`config.mk`:
```
export PLATFORM = asap7
export DESIGN_NAME = reaction_rounds
export DESIGN_NICKNAME = d
export VERILOG_FILES = /design/src/rtl/reaction_rounds.sv
export SDC_FILE = /design/constraint.sdc
export NUM_CORES = 1
export LEC_CHECK = 0
export BUFFER_PORTS_ARGS = -buffer_cell BUFx2_ASAP7_75t_R
export CORE_AREA = 1 1 18 18.2
export CORNER = TC
export DETAILED_ROUTE_END_ITERATION = 10
export DIE_AREA = 0 0 19 19.2
export PLACE_DENSITY = 0.61
export SYNTH_ARGS = -nofsm -noshare
export SYNTH_HDL_FRONTEND = slang
export SYNTH_SLANG_ARGS = --single-unit
```
`constraint.sdc`:
```
# times in ps, capacitances in fF
create_clock -name clk -period 1450 [get_ports clk]
set_input_delay 145 -clock clk [delete_from_list [all_inputs] [get_ports clk]]
set_output_delay 145 -clock clk [all_outputs]
set_load 1 [all_outputs]
```
`src/rtl/reaction_rounds.sv`:
```
// Multi-round reaction-time game engine: timed trials with false-start detection,
// per-round score, floor average over ROUNDS and a best-average high score.
module reaction_rounds #(
  parameter int TICK_DIV      = 50000,
  parameter int SCORE_W       = 14,
  parameter int ROUNDS        = 4,
  parameter int DELAY_MIN_MS  = 1000,
  parameter int DELAY_RANGE_W = 11,
  parameter int TIMEOUT_MS    = 9999
) (
  input  logic               clk,
  input  logic               iReset,
  input  logic               spacePressed,
  input  logic               onePressed,
  output logic [2:0]         screen,
  output logic [3:0]         roundIdx,
  output logic [SCORE_W-1:0] currentScore,
  output logic [SCORE_W-1:0] averageScore,
  output logic [SCORE_W-1:0] highScore,
  output logic               falseStart
);

  localparam int SUM_W = SCORE_W + 3;
  localparam int SHIFT = $clog2(ROUNDS);
  localparam int DLY_W = $clog2(DELAY_MIN_MS + 2**DELAY_RANGE_W);
  localparam int PRE_W = (TICK_DIV > 1) ? $clog2(TICK_DIV) : 1;
  localparam logic [3:0] LAST_ROUND = 4'(ROUNDS - 1);

  typedef enum logic [2:0] {
    S_IDLE    = 3'd0,
    S_WAIT    = 3'd1,
    S_GO      = 3'd2,
    S_RESULT  = 3'd3,
    S_FALSE   = 3'd4,
    S_SUMMARY = 3'd5
  } state_t;

  state_t             state_q, state_d;
  logic               spPrev_q, onePrev_q;
  logic [15:0]        lfsr_q, lfsr_d;
  logic [PRE_W-1:0]   presc_q, presc_d;
  logic [DLY_W-1:0]   downCnt_q, downCnt_d;
  logic [SCORE_W-1:0] upCnt_q, upCnt_d;
  logic [SUM_W-1:0]   sum_q, sum_d;
  logic [3:0]         round_q, round_d;
  logic [SCORE_W-1:0] cur_q, cur_d;
  logic [SCORE_W-1:0] avg_q, avg_d;
  logic [SCORE_W-1:0] high_q, high_d;

  logic               spEdge, oneEdge, tick, waitDone, timeoutHit;
  logic [SCORE_W-1:0] avgNew;

  // Space wins over one when both rise in the same cycle.
  assign spEdge     = spacePressed & ~spPrev_q;
  assign oneEdge    = onePressed & ~onePrev_q & ~spEdge;
  assign tick       = (presc_q == PRE_W'(TICK_DIV - 1));
  assign waitDone   = tick && (downCnt_q == DLY_W'(1));
  assign timeoutHit = tick && (upCnt_q == SCORE_W'(TIMEOUT_MS - 1));
  assign avgNew     = SCORE_W'(sum_q >> SHIFT);

  always_ff @(posedge clk or negedge iReset) begin
    if (!iReset) begin
      state_q   <= S_IDLE;
      spPrev_q  <= 1'b0;
      onePrev_q <= 1'b0;
      lfsr_q    <= 16'hACE1;
      presc_q   <= '0;
      downCnt_q <= '0;
      upCnt_q   <= '0;
      sum_q     <= '0;
      round_q   <= '0;
      cur_q     <= '0;
      avg_q     <= '0;
      high_q    <= '0;
    end else begin
      state_q   <= state_d;
      spPrev_q  <= spacePressed;
      onePrev_q <= onePressed;
      lfsr_q    <= lfsr_d;
      presc_q   <= presc_d;
      downCnt_q <= downCnt_d;
      upCnt_q   <= upCnt_d;
      sum_q     <= sum_d;
      round_q   <= round_d;
      cur_q     <= cur_d;
      avg_q     <= avg_d;
      high_q    <= high_d;
    end
  end

  always_comb begin
    state_d = state_q;
    case (state_q)
      S_IDLE:    if (oneEdge) state_d = S_WAIT;
      S_WAIT: begin
        if (spEdge)        state_d = S_FALSE;
        else if (waitDone) state_d = S_GO;
      end
      S_GO:      if (spEdge || timeoutHit) state_d = S_RESULT;
      S_RESULT:  if (oneEdge) state_d = (round_q == LAST_ROUND) ? S_SUMMARY : S_WAIT;
      S_FALSE:   if (oneEdge) state_d = S_WAIT;
      S_SUMMARY: if (oneEdge) state_d = S_IDLE;
      default:   state_d = S_IDLE;
    endcase
  end

  // Datapath: timers restart on entry to WAIT/GO; scores latch on the cycle a trial ends.
  always_comb begin
    logic [SCORE_W-1:0] score;
    score     = upCnt_q;
    lfsr_d    = {lfsr_q[14:0], lfsr_q[15] ^ lfsr_q[13] ^ lfsr_q[12] ^ lfsr_q[10]};
    presc_d   = tick ? '0 : presc_q + PRE_W'(1);
    downCnt_d = downCnt_q;
    upCnt_d   = upCnt_q;
    sum_d     = sum_q;
    round_d   = round_q;
    cur_d     = cur_q;
    avg_d     = avg_q;
    high_d    = high_q;

    if (state_d == S_WAIT && state_q != S_WAIT) begin
      presc_d   = '0;
      downCnt_d = DLY_W'(DELAY_MIN_MS) + DLY_W'(lfsr_q[DELAY_RANGE_W-1:0]);
    end else if (state_q == S_WAIT && tick && downCnt_q != '0) begin
      downCnt_d = downCnt_q - DLY_W'(1);
    end

    if (state_d == S_GO && state_q != S_GO) begin
      presc_d = '0;
      upCnt_d = '0;
    end else if (state_q == S_GO && tick && upCnt_q < SCORE_W'(TIMEOUT_MS)) begin
      upCnt_d = upCnt_q + SCORE_W'(1);
    end

    case (state_q)
      S_IDLE: begin
        if (oneEdge) begin
          sum_d   = '0;
          round_d = '0;
        end
      end
      S_GO: begin
        if (spEdge || timeoutHit) begin
          score = spEdge ? upCnt_q : SCORE_W'(TIMEOUT_MS);
          cur_d = score;
          sum_d = sum_q + SUM_W'(score);
        end
      end
      S_RESULT: begin
        if (oneEdge && round_q != LAST_ROUND) begin
          round_d = round_q + 4'd1;
        end else if (oneEdge) begin
          avg_d = avgNew;
          if (high_q == '0 || avgNew < high_q) high_d = avgNew;
        end
      end
      default: ;
    endcase
  end

  assign screen       = state_q;
  assign roundIdx     = round_q;
  assign currentScore = cur_q;
  assign averageScore = avg_q;
  assign highScore    = high_q;
  assign falseStart   = (state_q == S_FALSE);

endmodule

```
==> results of run 1 <==
[registers in the layout (all words and copies together), names as in the netlist]
register      flops
screen            3
upCnt_q          14
presc_q          16
sum_q            16
downCnt_q        12
spPrev_q          1
highScore        14
roundIdx          4
onePrev_q         1
averageScore     14
lfsr_q           16
currentScore     14
[kinds of logic (layout without fill, tap and decap cells)]
| family | after synthesis | after routing |
|---|---|---|
| other | 1 | 125 |
| adders and majority gates | 10 | 10 |
| DFF | 125 | 125 |
| xor gates and xnor gates | 47 | 47 |
| AOI/OAI and AO/OA | 205 | 205 |
| and+or+nand+nor | 277 | 277 |
| buffers and inverters | 155 | 191 |
[synthesized netlist by cell type, drive strengths merged]
| master | count | area (um2) |
|---|---|---|
| DFFASRHQN | 125 | 47.39 |
| INV | 105 | 4.607 |
| NAND2 | 58 | 5.074 |
| AO21 | 55 | 4.826 |
| AND2 | 50 | 4.374 |
| BUF | 50 | 3.849 |
| AND3 | 49 | 4.287 |
| OA21 | 38 | 3.878 |
| XNOR2 | 33 | 5.293 |
| NOR2 | 31 | 2.712 |
| OR3 | 28 | 2.449 |
| OAI21 | 24 | 2.799 |
| AO32 | 23 | 2.683 |
| OR2 | 22 | 1.925 |
| OA211 | 18 | 2.100 |
| AOI21 | 15 | 1.750 |
| OR4 | 14 | 1.429 |
| XOR2 | 14 | 2.245 |
| AND4 | 12 | 1.225 |
| MAJ | 9 | 1.181 |
| AO221 | 7 | 1.021 |
| OR5 | 6 | 0.6998 |
| AO22 | 5 | 0.6561 |
| NAND3 | 5 | 0.8019 |
| AO31 | 3 | 0.6998 |
| AOI221 | 3 | 0.6124 |
| AND5 | 2 | 0.2333 |
| AO211 | 2 | 0.4666 |
| AOI211 | 2 | 0.3499 |
| AOI22 | 2 | 0.2916 |
| OA22 | 2 | 0.2916 |
| OA33 | 2 | 0.2916 |
| OAI22 | 2 | 0.2916 |
| AO222 | 1 | 0.1750 |
| FA | 1 | 0.2041 |
| OA31 | 1 | 0.2187 |
| TIEHI | 1 | 0.04374 |
[power by group through the flow]
stage,sequential (mW),combinational (mW),clock (mW)
after floorplan,0.0857,0.0578,0
after global placement,0.0925,0.0587,0
after detailed placement,0.0926,0.0590,0
after CTS,0.0910,0.0591,0.107
after global routing,0.0918,0.0623,0.110
final,0.0912,0.0590,0.105
[layout make-up]
type,instances,share of cell area (%)
repair buffers,54,3.120
multi-input cells,539,45.09
well taps,126,2.880
clock buffers,24,3.348
clock inverters,8,0.5257
tie cells,125,4.285
inverters,105,3.611
flip-flops and latches,125,37.14
[routing by layer]
metal | up-vias | GRT usage (%)
M6 | 0 | 0
M5 | 0 | 1.749
M3 | 414 | 14.66
M4 | 45 | 2.360
M2 | 4554 | 19.81
M7 | - | 0
M1 | 2966 | -
[cell usage in the layout, fill, tap and decap left out, types with 5 or more instances in the layout]
| master | netlist | layout |
|---|---|---|
| DFFASRHQNx1 | 125 | 125 |
| TIEHIx1 | 1 | 125 |
| INVx1 | 104 | 104 |
| NAND2x1 | 58 | 58 |
| BUFx2 | 44 | 56 |
| AO21x1 | 54 | 54 |
| AND2x2 | 50 | 50 |
| AND3x1 | 49 | 49 |
| OA21x2 | 38 | 38 |
| XNOR2x2 | 33 | 33 |
| NOR2x1 | 31 | 31 |
| OR3x1 | 28 | 28 |
| OAI21x1 | 24 | 24 |
| AO32x1 | 23 | 23 |
| OR2x2 | 22 | 22 |
| BUFx10 | 0 | 19 |
| OA211x2 | 18 | 18 |
| AOI21x1 | 15 | 15 |
| OR4x1 | 14 | 14 |
| XOR2x2 | 14 | 14 |
| AND4x1 | 12 | 12 |
| MAJx2 | 9 | 9 |
| AO221x1 | 7 | 7 |
| OR5x1 | 6 | 6 |
| NAND3x1 | 5 | 5 |
| AO22x1 | 5 | 5 |
[metrics by stage]
step / std cells / worst slack [ps] / cell area, um2 / utilization [%] / hold slack [ps]
after floorplan: 944 / 851.1 / 118.8 / - / 46.63
after global placement: 1074 / 802.0 / 122.6 / 42.52 / 47.05
after detailed placement: 1074 / 798.9 / 122.6 / 42.52 / 47.63
after CTS: 1106 / 838.7 / 127.6 / 44.24 / 43.10
after global routing: 1106 / 813.8 / 127.6 / 44.24 / 43.16
final: 1106 / 837.5 / 127.6 / 44.24 / 42.81
[worst max-delay path by stage]
stage                      startpoint                        to
5_1_grt        upCnt_q[1]$_DFFE_PN0P_  downCnt_q[1]$_DFFE_PN0P_
3_5_place_dp             spacePressed  highScore[8]$_DFFE_PN0P_
3_3_place_gp             spacePressed  highScore[8]$_DFFE_PN0P_
4_1_cts        upCnt_q[3]$_DFFE_PN0P_  downCnt_q[2]$_DFFE_PN0P_
6_report       upCnt_q[3]$_DFFE_PN0P_  downCnt_q[1]$_DFFE_PN0P_
2_1_floorplan            spacePressed     sum_q[12]$_DFFE_PN0P_
==> flow_metrics.tcl, run 1 <==
set metrics [dict create \
    start_util_pct 39.32 \
    crit_required_ps 1513 \
    n_fill_cell 1517 \
    top_layer "M5" \
    dieArea_um2 364.8 \
    syn_area_um2 113.4 \
    drtAntennaViolNets 0 \
    cp_num_buf_inv 1 \
    cts_hold_buf 0 \
    cap_violations 0 \
    vias 7979 \
    path_depth 8 \
    skew_ps 6.861 \
    wl_mm 2.338 \
    drc 0 \
    min-delay-start "lfsr_q[14]$_DFF_PN0_" \
    p_switching_mw 0.08715 \
    path_max_fanout 30 \
    diodes 0 \
    synth.distinct_cells 41 \
    p_comb_share_pct 23.1 \
    intPower_mw 0.1679 \
    h-tree-depth 4 \
    clock_path_buffers 2 \
    drtPass1Iterations 6 \
    fmax_ghz 1.633 \
    core_um2 288.4 \
    p_leak_nw 103.1 \
    avgRoutedWirePerCell_um 2.114 \
    switching_share_pct 34.16 \
    wirelength_m2_um 997 \
    hold_path_end "lfsr_q[15]$_DFF_PN1_" \
    overflow 0 \
    setup_violations 0 \
    p_per_area_mw_per_mm2 2000 \
    syn_inst 820 \
    path_cells "OR3x1 > OR5x1 > OR4x1 > AO21x2 > OA211x2 > OR5x1 > INVx2 > AO21x1" \
    cpMostUsedCell "OR5x1" \
    p_clk_share_pct 41.1 \
    multi_input_area_um2 57.53 \
    cpPeakStageDelay_ps 129 \
    cts_made_buffers 17 \
    cts_resized 0 \
    regArea_um2 47.39 \
    layout-drive-gt1-share_pct 28.88 \
    grt_pass1_vias 6867 \
    hold_viol 0 \
    maxSlewHeadroom_pct 28.12 \
    status "finished clean" \
    reg2reg_to "downCnt_q[1]$_DFFE_PN0P_" \
    rsz0062_at_grt "false" \
    p_total_mw 0.2552 \
    dp.final_hpwl_mm 1.705 \
    drtIter0Drc 255 \
    critPathKind "flop to flop" \
    crit_path_end_kind "flop" \
    synth_area_per_cell_um2 0.1383 \
    synth_compound_area_share_pct 20.63 \
    seq_area_frac_synth_pct 41.78 \
    rr_startpoint "upCnt_q[3]$_DFFE_PN0P_" \
    grt_max_degree 67 \
    synth_seq_cells 125 \
    crit_slowest_cell "OR5x1" \
    synth_comb_area_leader "simple AND/OR/NAND/NOR gates" \
    wl_m3_mm 1.082 \
    crit_family "simple AND/OR/NAND/NOR gates" \
    cts_post_setup_buffers_inserted 0 \
    num_io_pins 54 \
    cts_tree "done" \
    syn2layout_area_growth_pct 12.50 \
    vias_per_cell 7.214 \
    cts_sinks 125 \
    wl_m4_um 216 \
    max-vdd-ir-drop_mv 0.6689 \
    gp_congestion 0.5689 \
    rows 63 \
    period_needed_ps 612.5 \
    synthXorXnorAreaFrac_pct 6.646 \
    tns_ps 0 \
    nets 972 \
    synth-adder-area-share_pct 1.221 \
    die_h_um 19.20 \
    holdPathStages 1 \
    hold_class "flop to flop" \
    final_max_slew_viol_count 0 \
    root_buffer "BUFx4" \
    ys_warn_count 1 \
    port_buffers 53 \
    crit_path_start_kind "flop" \
    p_seq_share_pct 35.7 \
    finalCritPeriodShare_pct 42.24 \
    worst_slew_pin_slew_ps 230.0 \
    grt_pass1_wl_mm 3.663 \
    insertion_delay_ps 85 \
    synthSimpleGateAreaFrac_pct 22.23 \
    path_clk_slew_ps 14 \
    grt_use_total_pct 7.845 \
    worstPathArrival_ps 675 \
    die_x_um 19 \
    reg2reg_depth 8 \
    regToRegSetupSlack_ps 837 \
]
(Power assumes the default switching activity.)
==> run 2: changes to the inputs <==
==> constraint.sdc (replaced) <==
# times in ps, capacitances in fF
create_clock -name clk -period 585 [get_ports clk]
set_input_delay 58.5 -clock clk [delete_from_list [all_inputs] [get_ports clk]]
set_output_delay 58.5 -clock clk [all_outputs]
set_load 1 [all_outputs]
==> run 2 against run 1 <==
  * Global-route usage about the same
  * Routed wire length decreased by 1.0%
  * Clock power increased to 2.5 times the previous value
  * Final cell count increased by 1.1%
  * First-iteration DRC count decreased by 39%
  * Critical path depth increased by 1
  * Die area unchanged
  * Clock-buffer cell count decreased by 4
  * Power increased by 150%
  * Design area increased by 1.0%
==> flow_metrics.tcl, run 2 (synthesis results as in run 1) <==
set metrics [dict create \
    grt_max_degree 90 \
    dieArea_um2 364.8 \
    drtPass1Iterations 4 \
    worstPathArrival_ps 554 \
    crit_path_end_kind "flop" \
    wl_mm 2.314 \
    grt_pass1_vias 6964 \
    wirelength_m2_mm 1.025 \
    start_util_pct 39.32 \
    hold_viol 0 \
    final_max_slew_viol_count 0 \
    setup_violations 0 \
    most-common-layout-cells "DFFASRHQNx1, TIEHIx1, INVx1, NAND2x1, BUFx2" \
    avgRoutedWirePerCell_um 2.070 \
    core_um2 288.4 \
    cts_tree "done" \
    status "finished clean" \
    grt_pass1_wl_mm 3.675 \
    critical_path.startpoint "upCnt_q[1]$_DFFE_PN0P_" \
    skew_ps 7.485 \
    gp_congestion 0.5412 \
    vias_per_cell 7.093 \
    reg_top3 "lfsr_q (16), presc_q (16), sum_q (16)" \
    worst_slew_pin_slew_ps 297.7 \
    cts_made_buffers 17 \
    wl_m3_mm 1.086 \
    crit_path_start_kind "flop" \
    rr_startpoint "upCnt_q[1]$_DFFE_PN0P_" \
    diodes 0 \
    port_buffers 53 \
    finalCritPeriodShare_pct 83.67 \
    maxSlewHeadroom_pct 6.961 \
    instances_no_fill 1118 \
    cap_violations 0 \
    insertion_delay_ps 85 \
    path_clk_slew_ps 16 \
    nets 985 \
    overflow 0 \
    drtIter0Drc 155 \
    cts_sinks 125 \
    design_area_um2 128.9 \
    layout-drive-gt1-share_pct 29.74 \
    p_per_area_mw_per_mm2 4940 \
    h-tree-depth 4 \
    rsz0062_at_grt "false" \
    fmax_ghz 2.043 \
    crit_required_ps 649 \
    drc 0 \
    drtAntennaViolNets 0 \
    critPathKind "flop to flop" \
    wl_m4_um 170 \
    cts_post_setup_buffers_inserted 0 \
    root_buffer "BUFx4" \
    pre_cts_ws_ps 103.7 \
    num_io_pins 54 \
    hold_class "input port to async pin" \
    setup_ws_ps 95.51 \
    die_x_um 19 \
    grt_use_total_pct 7.802 \
    p_leak_nw 105.1 \
    vias 7930 \
    rows 63 \
    dpl.cell_count 1084 \
    regToRegSetupSlack_ps 96 \
    p_total_mw 0.6367 \
    path_max_fanout 30 \
    dp.final_hpwl_mm 1.695 \
    die_h_um 19.20 \
    placed_cell_area_um2 123.5 \
    max-vdd-ir-drop_mv 1.912 \
    syn2layout_area_growth_pct 13.64 \
    cts_resized 0 \
    n_fill_cell 1473 \
    tns_ps 0 \
    period_needed_ps 489.5 \
    cts_hold_buf 3 \
    reg2reg_to "downCnt_q[0]$_DFFE_PN0P_" \
    reg2reg_depth 9 \
    clock_path_buffers 2 \
]
[run 2: changes by cell type in the layout (fill, tap and decap cells not counted)]
cell          previous run  this run
BUFx10                  19        17
BUFx2                   56        55
BUFx3                    1        11
BUFx8                    0         2
CKINVDCx5p33             0         1
INVx4                    3         2
INVx5                    0         2
INVx6                    1         2
[run 2: critical path, cell delays in order (launching register included)]
cell and delay [ps]:
DFFASRHQNx1 91, OR3x1 54, OR5x1 53, OR4x1 45
AO21x2 28, OA211x2 41, OR5x1 47, BUFx3 41
INVx2 34, AO21x1 25
[run 2: power by group]
group	leakage, nW	total (mW)	internal (mW)	switching, mW
registers	19.6	0.221	0.193	0.0280
logic	78.5	0.153	0.0715	0.0815
clock network	7.03	0.263	0.148	0.115
[run 2: worst max path at each step]
stage / endpoint / depth (start not counted)
CTS: downCnt_q[0]$_DFFE_PN0P_ / 9
finish: downCnt_q[0]$_DFFE_PN0P_ / 9
floorplan: sum_q[12]$_DFFE_PN0P_ / 15
global route: downCnt_q[0]$_DFFE_PN0P_ / 9
detailed placement: downCnt_q[11]$_DFFE_PN0P_ / 9
global placement: downCnt_q[11]$_DFFE_PN0P_ / 9
[run 2: area by class of cell]
type	count	area, um2	area share, %
Clock buffer	20	3.922	3.043
Clock inverter	11	1.225	0.9502
Inverter	105	4.607	3.575
Multi-Input combinational cell	539	57.53	44.64
Sequential cell	125	47.39	36.76
Tap cell	126	3.674	2.851
Tie cell	125	5.468	4.242
Timing Repair Buffer	67	5.074	3.937
[run 2: stage by stage]
step,utilization [%],hold WS (ps)
finish,44.69,2.360
global route,44.69,5.732
CTS,44.69,12.52
detailed placement,42.83,47.86
global placement,42.83,47.18
floorplan,-,31.83
[run 2: metal layers]
metal	share of wire, %	GRT usage (%)
M2	44	20.04
M3	47	14.81
M4	7.3	1.836
M5	1.4	1.569
M6	0	0
M7	0	0
